[config.mk]
export PLATFORM = asap7
export DESIGN_NAME = fibo_seq_engine
export DESIGN_NICKNAME = d
export VERILOG_FILES = /design/src/rtl/fibo_pkg.sv /design/src/rtl/fibo_add_ovf.sv /design/src/rtl/fibo_seq_engine.sv
export SDC_FILE = /design/constraint.sdc
export NUM_CORES = 1
export LEC_CHECK = 0
export ABC_AREA = 1
export ABC_CLOCK_PERIOD_IN_PS = 330
export BUFFER_PORTS_ARGS = -buffer_cell BUFx2_ASAP7_75t_R
export CAP_MARGIN = 10
export CORE_MARGIN = 2
export CORE_UTILIZATION = 51
export CORNER = TC
export DETAILED_ROUTE_END_ITERATION = 8
export PLACE_DENSITY = 0.74
export SYNTH_ARGS = -nofsm -noshare
export SYNTH_HDL_FRONTEND = slang
export SYNTH_SLANG_ARGS = --single-unit
export TNS_END_PERCENT = 20
[constraint.sdc]
# times in ps, capacitances in fF
create_clock -name CLK -period 330 [get_ports CLK]
set_input_delay 33 -clock CLK [delete_from_list [all_inputs] [get_ports CLK]]
set_output_delay 33 -clock CLK [all_outputs]
set_load 3 [all_outputs]
[src/rtl/fibo_pkg.sv]
// Shared types and constants for the Fibonacci/Lucas sequence engine.
package fibo_pkg;

  // Control FSM states.
  typedef enum logic {
    ST_IDLE = 1'b0,
    ST_RUN  = 1'b1
  } state_t;

  // Output mode selected by the MODE input.
  localparam logic MODE_FINAL  = 1'b0;  // report only the final term
  localparam logic MODE_STREAM = 1'b1;  // stream every term over valid/ready

  // Sequence seeds: term(0) and term(1).
  localparam int FIB_S0 = 0;
  localparam int FIB_S1 = 1;
  localparam int LUC_S0 = 2;
  localparam int LUC_S1 = 1;

endpackage : fibo_pkg

[src/rtl/fibo_add_ovf.sv]
// WIDTH-bit adder with carry-out; the carry marks a sum that does not fit.
module fibo_add_ovf #(
  parameter int WIDTH = 16
) (
  input  logic [WIDTH-1:0] a,
  input  logic [WIDTH-1:0] b,
  output logic [WIDTH-1:0] sum,
  output logic             carry
);

  // Widen by one bit so the carry falls out of the same addition.
  assign {carry, sum} = {1'b0, a} + {1'b0, b};

endmodule : fibo_add_ovf

[src/rtl/fibo_seq_engine.sv]
// Fibonacci/Lucas sequence engine: computes term N at WIDTH bits with
// overflow saturation, optionally streaming every term over valid/ready.
module fibo_seq_engine
  import fibo_pkg::*;
#(
  parameter int WIDTH = 16,
  parameter int NW    = 5
) (
  input  logic             CLK,
  input  logic             RST,
  input  logic             START,
  input  logic             ABORT,
  input  logic [NW-1:0]    N,
  input  logic             MODE,
  input  logic             LUCAS,
  output logic             BUSY,
  output logic             DONE,
  output logic [WIDTH-1:0] RESULT,
  output logic             OVF,
  output logic             TERM_VALID,
  input  logic             TERM_READY,
  output logic [WIDTH-1:0] TERM_DATA,
  output logic [NW-1:0]    TERM_IDX
);

  localparam logic [WIDTH-1:0] FIB0 = WIDTH'(FIB_S0);
  localparam logic [WIDTH-1:0] FIB1 = WIDTH'(FIB_S1);
  localparam logic [WIDTH-1:0] LUC0 = WIDTH'(LUC_S0);
  localparam logic [WIDTH-1:0] LUC1 = WIDTH'(LUC_S1);

  state_t           state_q, state_d;
  logic [WIDTH-1:0] a_q, a_d;          // term(k)
  logic [WIDTH-1:0] b_q, b_d;          // term(k+1)
  logic [NW-1:0]    k_q, k_d;
  logic             b_ovf_q, b_ovf_d;  // term(k+1) did not fit
  logic [NW-1:0]    n_q, n_d;
  logic             mode_q, mode_d;
  logic [WIDTH-1:0] result_q, result_d;
  logic             ovf_q, ovf_d;
  logic             done_q, done_d;

  logic [WIDTH-1:0] sum;
  logic             carry;
  logic             advance;

  fibo_add_ovf #(.WIDTH(WIDTH)) u_add (
    .a     (a_q),
    .b     (b_q),
    .sum   (sum),
    .carry (carry)
  );

  // In stream mode a step waits for the consumer; otherwise step every cycle.
  assign advance = (mode_q == MODE_FINAL) || TERM_READY;

  // Next-state, datapath and completion decisions.
  always_comb begin
    // NOTE: every target gets a default first so no path leaves it unassigned
    // (which would infer a latch).
    state_d  = state_q;
    a_d      = a_q;
    b_d      = b_q;
    k_d      = k_q;
    b_ovf_d  = b_ovf_q;
    n_d      = n_q;
    mode_d   = mode_q;
    result_d = result_q;
    ovf_d    = ovf_q;
    done_d   = 1'b0;

    case (state_q)
      ST_IDLE: begin
        if (START && !ABORT) begin
          n_d      = N;
          mode_d   = MODE;
          a_d      = LUCAS ? LUC0 : FIB0;
          b_d      = LUCAS ? LUC1 : FIB1;
          k_d      = '0;
          b_ovf_d  = 1'b0;
          result_d = '0;
          ovf_d    = 1'b0;
          state_d  = ST_RUN;
        end
      end
      ST_RUN: begin
        if (ABORT) begin
          state_d = ST_IDLE;
        end else if (advance) begin
          // Target reached is tested before overflow so an exact final term
          // is reported even when its successor would not fit.
          if (k_q == n_q) begin
            result_d = a_q;
            ovf_d    = 1'b0;
            done_d   = 1'b1;
            state_d  = ST_IDLE;
          end else if (b_ovf_q) begin
            result_d = '1;
            ovf_d    = 1'b1;
            done_d   = 1'b1;
            state_d  = ST_IDLE;
          end else begin
            a_d     = b_q;
            b_d     = sum;
            b_ovf_d = carry;
            k_d     = k_q + NW'(1);
          end
        end
      end
      default: state_d = ST_IDLE;
    endcase
  end

  // State and datapath registers with synchronous reset.
  always_ff @(posedge CLK) begin
    // NOTE: sequential state uses non-blocking assignments so every register
    // samples pre-edge values regardless of statement order.
    if (RST) begin
      state_q  <= ST_IDLE;
      a_q      <= '0;
      b_q      <= '0;
      k_q      <= '0;
      b_ovf_q  <= 1'b0;
      n_q      <= '0;
      mode_q   <= MODE_FINAL;
      result_q <= '0;
      ovf_q    <= 1'b0;
      done_q   <= 1'b0;
    end else begin
      state_q  <= state_d;
      a_q      <= a_d;
      b_q      <= b_d;
      k_q      <= k_d;
      b_ovf_q  <= b_ovf_d;
      n_q      <= n_d;
      mode_q   <= mode_d;
      result_q <= result_d;
      ovf_q    <= ovf_d;
      done_q   <= done_d;
    end
  end

  assign BUSY       = (state_q == ST_RUN);
  assign DONE       = done_q;
  assign RESULT     = result_q;
  assign OVF        = ovf_q;
  assign TERM_VALID = BUSY && (mode_q == MODE_STREAM);
  assign TERM_DATA  = a_q;
  assign TERM_IDX   = k_q;

endmodule : fibo_seq_engine

# Word-level counts from Yosys, hierarchy flattened
# Index checks and enable logic that the tools add are counted.
[totals]
ff_bits = 63
in_bits = 12
out_inout_bits = 41
elab_cells = 75
[classes]
n_addsub = 2
n_eq_ne = 7
mux = 44
bitwise_logic = 3
n_reduce_logical = 9
[ops]
columns = ["op", "count"]
rows = [
  ["16-bit two-way mux", 15],
  ["16-bit case mux with 2 select lines", 3],
  ["5-bit two-way mux", 5],
  ["16-bit by 16-bit adder with 17-bit output", 1],
  ["1-bit two-way mux", 16],
  ["5-bit case mux with 2 select lines", 1],
  ["2-bit inequality test, second input constant", 4],
  ["4-bit AND reduction", 2],
  ["1-bit case mux with 2 select lines", 3],
  ["5-bit by 1-bit adder with 5-bit output, second input constant", 1],
  ["5-bit equality test", 1],
  ["5-bit AND reduction", 1],
  ["4-bit OR reduction", 1],
  ["3-bit by 1-bit inequality test with 1-bit output, second input constant", 1],
  ["1-bit NOT", 3],
  ["1-bit logical AND", 2],
  ["2-bit two-way mux", 1],
  ["2-bit by 1-bit inequality test with 1-bit output, second input constant", 1],
  ["2-bit AND reduction", 1],
  ["1-bit zero test", 1],
  ["1-bit logical OR", 1],
]

# Logic depth before layout (Yosys ltp)
# Gate-level depths: netlist of run 1.
[logic_depth]
ltp_word = 6
mapped_depth = 12
depth_no_buf = 11

# By module
# From an unflattened synthesis of run 1, not the netlist that was laid out.
[hier_totals]
cells_unflattened = 619
hier_area_um2 = 72.463
[by_module_without_submodules]
columns = ["mod", "n_inst", "cells_each", "area_per_inst_um2", "seq_area_each_um2"]
rows = [
  ["fibo_seq_engine", 1, 418, 50.928, 18.371],
  ["fibo_add_ovf", 1, 201, 21.535, 0.000],
]

# Worst setup path before layout of run 1
# OpenSTA, ideal clock, no wires.
[synth_path]
path_type = "register -> register"
startpoint = "reg a_q[1], in the netlist TERM_DATA[1]"
endpoint = "reg b_q[10]"
setup_time_ps = 21.5
t_arrival_ps = 279.1
required_ps = 308.5
setup_slack_ps = 29.4
path_stages_with_launch = 12
n_path_buf = 0
period_less_slack_ps = 300.6
path_cell_list = "DFFHQNx1 INVx1 FAx1 INVx1 NAND2x1 NOR2x1 OAI21x1 INVx1 AOI21x1 OR2x2 NAND2x1 AOI21x1"
[synth_via]
elab_chain_cells = 6
[synth_lines]
columns = ["element", "line_no", "rtl"]
rows = [
  ["start: declaration", "fibo_seq_engine.sv:32", "logic [WIDTH-1:0] a_q, a_d;"],
  ["start signal: assignment", "fibo_seq_engine.sv:119", "a_q <= '0;"],
  ["start signal: assignment", "fibo_seq_engine.sv:130", "a_q <= a_d;"],
  ["16-bit by 16-bit adder with 17-bit output", "fibo_add_ovf.sv:12", "assign {carry, sum} = {1'b0, a} + {1'b0, b};"],
  ["16-bit two-way mux", "fibo_seq_engine.sv:96", "end else if (b_ovf_q) begin"],
  ["16-bit two-way mux", "fibo_seq_engine.sv:91", "if (k_q == n_q) begin"],
  ["16-bit two-way mux", "fibo_seq_engine.sv:88", "end else if (advance) begin"],
  ["16-bit two-way mux", "fibo_seq_engine.sv:86", "if (ABORT) begin"],
  ["16-bit case mux with 2 select lines", "fibo_seq_engine.sv:71", "case (state_q)"],
  ["end signal: assignment", "fibo_seq_engine.sv:120", "b_q <= '0;"],
  ["end signal: assignment", "fibo_seq_engine.sv:131", "b_q <= b_d;"],
  ["end: declaration", "fibo_seq_engine.sv:33", "logic [WIDTH-1:0] b_q, b_d;"],
]
# Every way passes these cells. The select of a mux whose other input is x is not followed.
# A chain may end at the register's enable or synchronous reset.

# Worst setup path in the final report of run 1
[layout_path]
startpoint = "reg k_q[0], in the netlist TERM_IDX[0]"
endpoint = "reg a_q[1], in the netlist TERM_DATA[1]"
[layout_via]
elab_chain_cells = 3
[layout_lines]
columns = ["element", "line_no", "rtl"]
rows = [
  ["start: declaration", "fibo_seq_engine.sv:34", "logic [NW-1:0] k_q, k_d;"],
  ["start signal: assignment", "fibo_seq_engine.sv:132", "k_q <= k_d;"],
  ["5-bit equality test", "fibo_seq_engine.sv:91", ""],
  ["2-bit inequality test (no line)", "-", ""],
  ["5-bit AND reduction (no line)", "-", ""],
]
# Every way passes these cells.

==> results.sh, run 1 <==
export IMPL_cts_tree="done"
export IMPL_min_path_type="input port to register"
export IMPL_maxCapViolations=0
export IMPL_endpoint_kind="register"
export IMPL_async_flop_share_pct=0
export IMPL_grt_pass1_wl_um=2119
export IMPL_grt_pass1_vias=4333
export IMPL_dr_wl_m4_um=117
export IMPL_num_io_pins=53
export IMPL_insertion_delay_ps=63
export IMPL_area_growth_pct=12.20
export IMPL_r2r_start="TERM_IDX[0]"
export IMPL_syn_nets=567
export IMPL_synth_most_common_cell="INVx1"
export IMPL_period_share_pct=93.55
export IMPL_synth_top_cell_area_share_pct=27.89
export IMPL_required_ps=378
export IMPL_ys_flop_type="DFFHQNx1"
export IMPL_fillCellCount=701
export IMPL_die_h_um=15.36
export IMPL_cts_root_buf="BUFx4"
export IMPL_final_setup_viol_count=0
export IMPL_hold_viol=0
export IMPL_critical_path_class="register to register"
export IMPL_min_period_ps=308.7
export IMPL_via_count=4525
export IMPL_synth_top_area_cell="DFFHQNx1"
export IMPL_grt_usage_pct=7.062
export IMPL_synth_area_um2=65.87
export IMPL_seq_area_frac_synth_pct=27.89
export IMPL_worst_pin_slew_ps=151.4
export IMPL_first_iter_violations=70
export IMPL_dp_hpwl_um=1038
export IMPL_wire_per_inst_um=1.847
export IMPL_cts_htree_levels=3
export IMPL_reg2reg_to="TERM_DATA[1]"
export IMPL_start_util_pct=52.72
export IMPL_slew_limit_headroom_pct=52.68
export IMPL_cts_repair_resized=0
export IMPL_row_count=41
export IMPL_endpoint="TERM_DATA[1]"
export IMPL_drt_total_wl_um=1295
export IMPL_p_leak_nw=69.37
export IMPL_layout_drive_gt1_share_pct=32.15
export IMPL_gp_congestion=0.5765
export IMPL_ys_warn_count=1
export IMPL_powerDensity_mw_per_mm2=7126
export IMPL_crit_path_start_kind="register"
export IMPL_arrival_ps=357
export IMPL_drtPass1Iterations=3
export IMPL_setup_tns_final_ps=0
export IMPL_port_buffers=52
export IMPL_ff2ff_setup_slack_ps=21
export IMPL_drv_slew=0
export IMPL_synth_avg_cell_area_um2=0.1189
export IMPL_post_drt_via_cell_ratio=6.455
export IMPL_cts_sinks=63
export IMPL_dieArea_um2=236.1
export IMPL_synth_area_top_cells="DFFHQNx1 (28%), NOR2x1 (9.8%), NAND2x1 (9.6%)"
export IMPL_drcViolationCount=0
export IMPL_netlist_cell_type_count=34
export IMPL_ir_drop_mv=5.033
export IMPL_ctsLongestPathBuffers=2
export IMPL_die_w_um=15.36
export IMPL_holdPathStages=3
export IMPL_numCtsBuffers=9
export IMPL_rsz0062_at_grt="false"
export IMPL_nets=627
export IMPL_cp_max_fo=16
export IMPL_overflow=0
export IMPL_r2r_cells=10
export IMPL_wl_m2_um=487
export IMPL_fmax_mhz=3239
export IMPL_final_util_pct=59.16
export IMPL_synth_seq_cells=63
export IMPL_coreArea_um2=124.9
export IMPL_clk_pin_slew_ps=22
export IMPL_synth_common_cells="INVx1 (84), NOR2x1 (74), NAND2x1 (72)"
export IMPL_crit_path_start="TERM_IDX[0]"
export IMPL_skew_ps=3.972
export IMPL_n_antenna_cell=0
export IMPL_antenna_left=0
export IMPL_grt_max_degree=37
export IMPL_netlist_instances=554
export IMPL_status="completed"
export IMPL_m3_length_um=660
-- repair_timing --
item | CTS | global route
endpoints found under the hold margin | 6 | 0
hold buffers | 6 | 0
setup buffers | 0 | 0
-- metal layers --
layer,GRT usage (%),share of wire [%],up-vias
M1,-,-,1863
M2,14.40,38,2422
M3,15.08,51,203
M4,2.794,9.0,37
M5,1.873,2.2,0
M6,0,0,0
M7,0,0,-
-- state kept, by name, summed over array words and instances (netlist names) --
| name | flops |
|---|---|
| TERM_IDX | 5 |
| RESULT | 16 |
| TERM_DATA | 16 |
| mode_q | 1 |
| n_q | 5 |
| DONE | 1 |
| b_ovf_q | 1 |
| OVF | 1 |
| b_q | 16 |
| BUSY | 1 |
-- worst min-delay path by stage --
stage	start	slack [ps]	to
finish	N[0]	8	n_q[0]
global route	N[0]	3	n_q[0]
CTS	N[0]	5	n_q[0]
detailed placement	OVF	55	OVF
global placement	OVF	53	OVF
floorplan	N[0]	44	n_q[0]
-- critical path, stage by stage, from the launching register on --
cell and delay, ps:
DFFHQNx1 76, INVx3 17, NAND2x1 15, AND3x4 32, AOI21x1 23, NAND2x2 23
NAND2x2 12, INVx2 22, BUFx6f 34, NOR2x1 16, AOI211x1 16
-- power by group --
part           leakage, nW  switching, W  internal, W
clock network         2.98     0.0000875     0.000123
logic                 52.5     0.0000474    0.0000314
registers             13.9    0.00000447     0.000233
-- kinds of logic after synthesis --
logic type      Yosys count  synth area share, %
compound gates          150                26.52
xor+xnor                 36                8.765
fa+ha+maj                 4               0.9075
buf+inv                 115                9.628
flops                    63                27.89
simple gates            186                26.29
-- through the flow --
step / setup slack, ps / total power [W] / std cells / hold WS (ps) / area, um^2
finish: 21.29 / 0.0005267 / 701 / 8.016 / 73.91
global route: 8.486 / 0.0005416 / 701 / 2.918 / 73.91
CTS: 22.89 / 0.0005299 / 701 / 5.467 / 73.91
detailed placement: 27.72 / 0.0003253 / 679 / 54.95 / 71.25
global placement: 33.58 / 0.0003245 / 679 / 53.27 / 71.25
floorplan: 29.42 / 0.0003130 / 554 / 43.84 / 65.87
-- placed cells by master, fill, tap and decap left out, types with 2 or more instances in the layout --
master / n
AND3x1: 4
AND2x2: 14
INVx3: 3
XNOR2x2: 16
BUFx4: 9
INVx2: 3
AOI211x1: 2
DFFHQNx1: 63
NOR3x1: 4
BUFx10: 3
NOR2x1: 74
BUFx2: 59
AOI22x1: 13
AOI21x1: 50
NOR2x2: 5
NAND2x2: 4
XOR2x2: 20
MAJx2: 3
INVx1: 84
BUFx3: 16
OR3x1: 3
OA211x2: 6
NAND2x1: 72
OA21x2: 32
OAI21x1: 39
AO21x1: 6
-- area by class of cell --
cell class              instances  area, um^2  area share, %
clock buffers                  14       2.041          2.762
repair buffers                 75       5.774          7.812
multi-input cells             376       41.16          55.69
inverters                      89       3.995          5.405
clock inverters                 2      0.1750         0.2367
well taps                      82       2.391          3.235
flip-flops and latches         63       18.37          24.86
(Power assumes the default switching activity.)
==> run 2: changes to the inputs <==
==> constraint.sdc (replaced) <==
# times in ps, capacitances in fF
create_clock -name CLK -period 330 [get_ports CLK]
set_input_delay 33 -clock CLK [delete_from_list [all_inputs] [get_ports CLK]]
set_output_delay 33 -clock CLK [all_outputs]
set_load 10 [all_outputs]
==> run 2 against run 1 <==
Design area hardly changed. Final cell count down 0.14%. Via count rose by 0.77%. Die area unchanged. Sequential share of layout area barely moved.
==> results.sh, run 2 (synthesis gave the netlist of run 1 again) <==
export IMPL_min_period_ps=307.0
export IMPL_start_util_pct=52.72
export IMPL_antenna_left=0
export IMPL_via_count=4560
export IMPL_multi_input_area_um2=41.16
export IMPL_dieArea_um2=236.1
export IMPL_wire_per_inst_um=1.834
export IMPL_row_count=41
export IMPL_stdcell_count=700
export IMPL_dp_slack_ps=24.12
export IMPL_critical_path_class="register to register"
export IMPL_crit_path_start_kind="register"
export IMPL_min_from="N[0]"
export IMPL_slowest_delay_ps=73
export IMPL_numCtsBuffers=9
export IMPL_grt_pass1_vias=4431
export IMPL_worst_pin_slew_ps=152.6
export IMPL_drv_slew=0
export IMPL_hold_viol=0
export IMPL_die_h_um=15.36
export IMPL_m3_length_um=659
export IMPL_fillCellCount=685
export IMPL_dp_cells=678
export IMPL_drcViolationCount=0
export IMPL_crit_path_start="TERM_DATA[1]"
export IMPL_cpMaxStageDelayCell="DFFHQNx1"
export IMPL_overflow=0
export IMPL_required_ps=378
export IMPL_cts_sinks=63
export IMPL_final_common_cell="INVx1"
export IMPL_die_w_um=15.36
export IMPL_layout_common_cells="INVx1 (83), NOR2x1 (74), NAND2x1 (72), DFFHQNx1 (63), BUFx2 (58)"
export IMPL_nets=626
export IMPL_drtPass1Iterations=4
export IMPL_endpoint_kind="register"
export IMPL_grt_pass1_wl_um=2112
export IMPL_dp_hpwl_um=1013
export IMPL_min_path_type="input port to register"
export IMPL_post_drt_via_cell_ratio=6.514
export IMPL_coreArea_um2=124.9
export IMPL_grt_usage_pct=6.994
export IMPL_num_io_pins=53
export IMPL_period_share_pct=93.04
export IMPL_maxCapViolations=0
export IMPL_fin_area_um2=73.85
export IMPL_skew_ps=5.305
export IMPL_cts_root_buf="BUFx4"
export IMPL_gp_congestion=0.5810
export IMPL_dr_wl_m4_um=110
export IMPL_status="completed"
export IMPL_final_setup_viol_count=0
export IMPL_insertion_delay_ps=64
export IMPL_wl_m2_um=492
export IMPL_cts_repair_resized=0
export IMPL_crit_chain="INVx2 > FAx1 > INVx1 > NAND2x1 > NOR2x1 > OAI21x1 > INVx1 > AOI21x1 > OR2x2 > NAND2x1 > AOI21x1"
export IMPL_arrival_ps=355
export IMPL_n_antenna_cell=0
export IMPL_fin_ws_ps=22.95
export IMPL_area_growth_pct=12.11
export IMPL_r2r_start="TERM_DATA[1]"
export IMPL_first_iter_violations=82
export IMPL_regArea_um2=18.37
export IMPL_port_buffers=52
export IMPL_dpl_instance_area_um2=71.24
export IMPL_powerDensity_mw_per_mm2=7236
export IMPL_cts_htree_levels=3
export IMPL_p_leak_nw=69.30
export IMPL_clk_pin_slew_ps=21
export IMPL_cp_num_buf_inv=3
export IMPL_power_w=0.0005344
export IMPL_ctsLongestPathBuffers=2
export IMPL_grt_max_degree=37
export IMPL_crit_family="simple AND/OR/NAND/NOR gates"
export IMPL_rsz0062_at_grt="false"
export IMPL_layout_drive_gt1_share_pct=32.20
export IMPL_cts_tree="done"
export IMPL_fmax_mhz=3257
export IMPL_ir_drop_mv=4.395
export IMPL_setup_tns_final_ps=0
export IMPL_cp_max_fo=4
export IMPL_slew_limit_headroom_pct=52.32
export IMPL_drt_total_wl_um=1284
## run 2: cell count changes in the layout (fill, tap and decap cells not counted), sizes merged
cell  delta
BUF      -1
## run 2: what timing repair did
item                                   4_1_cts  5_1_grt
setup buffers                                0        0
endpoints found under the hold margin        6        0
hold buffers                                 6        0
## run 2: area by class of cell
| cell class | count | share of cell area (%) |
|---|---|---|
| well taps | 82 | 3.238 |
| clock inverters | 2 | 0.2369 |
| multi-input cells | 376 | 55.74 |
| flip-flops and latches | 63 | 24.88 |
| repair buffers | 74 | 7.779 |
| inverters | 89 | 5.429 |
| clock buffers | 14 | 2.705 |
## run 2: where the power goes
part | total (W) | internal [W] | switching [W]
Combinational | 0.0000902 | 0.0000316 | 0.0000586
Clock | 0.000206 | 0.000118 | 0.0000882
Sequential | 0.000238 | 0.000233 | 0.00000462
Total | 0.000534 | 0.000383 | 0.000151
## run 2: metrics by stage
step / hold slack (ps) / util (%)
6_report: 8.712 / 59.11
5_1_grt: 7.246 / 59.11
4_1_cts: 7.705 / 59.11
3_5_place_dp: 54.19 / 57.02
3_3_place_gp: 53.32 / 57.02
2_1_floorplan: 43.84 / -
## run 2: worst reg2reg max path, stage delays in order, from the launching register on
cell and delay (ps):
DFFHQNx1 73, INVx2 25, FAx1 28, INVx1 21, NAND2x1 27, NOR2x1 17, OAI21x1 25, INVx1 16
AOI21x1 17, OR2x2 24, NAND2x1 9, AOI21x1 12
## run 2: final timing paths
| check | endpoint | slack, ps | depth (start not counted) |
|---|---|---|---|
| hold / removal | n_q[0] | 9 | 3 |
| setup / recovery | b_q[10] | 23 | 11 |
| hold reg to reg | OVF | 53 | 1 |
| setup reg to reg | b_q[10] | 23 | 11 |
## run 2: routing by layer
layer	track usage, %	up-vias	part of all wire, %
M1	-	1861	-
M7	0	-	0
M2	14.72	2462	38
M5	1.435	5	1.7
M4	2.659	36	8.6
M3	14.95	196	51
M6	0	0	0
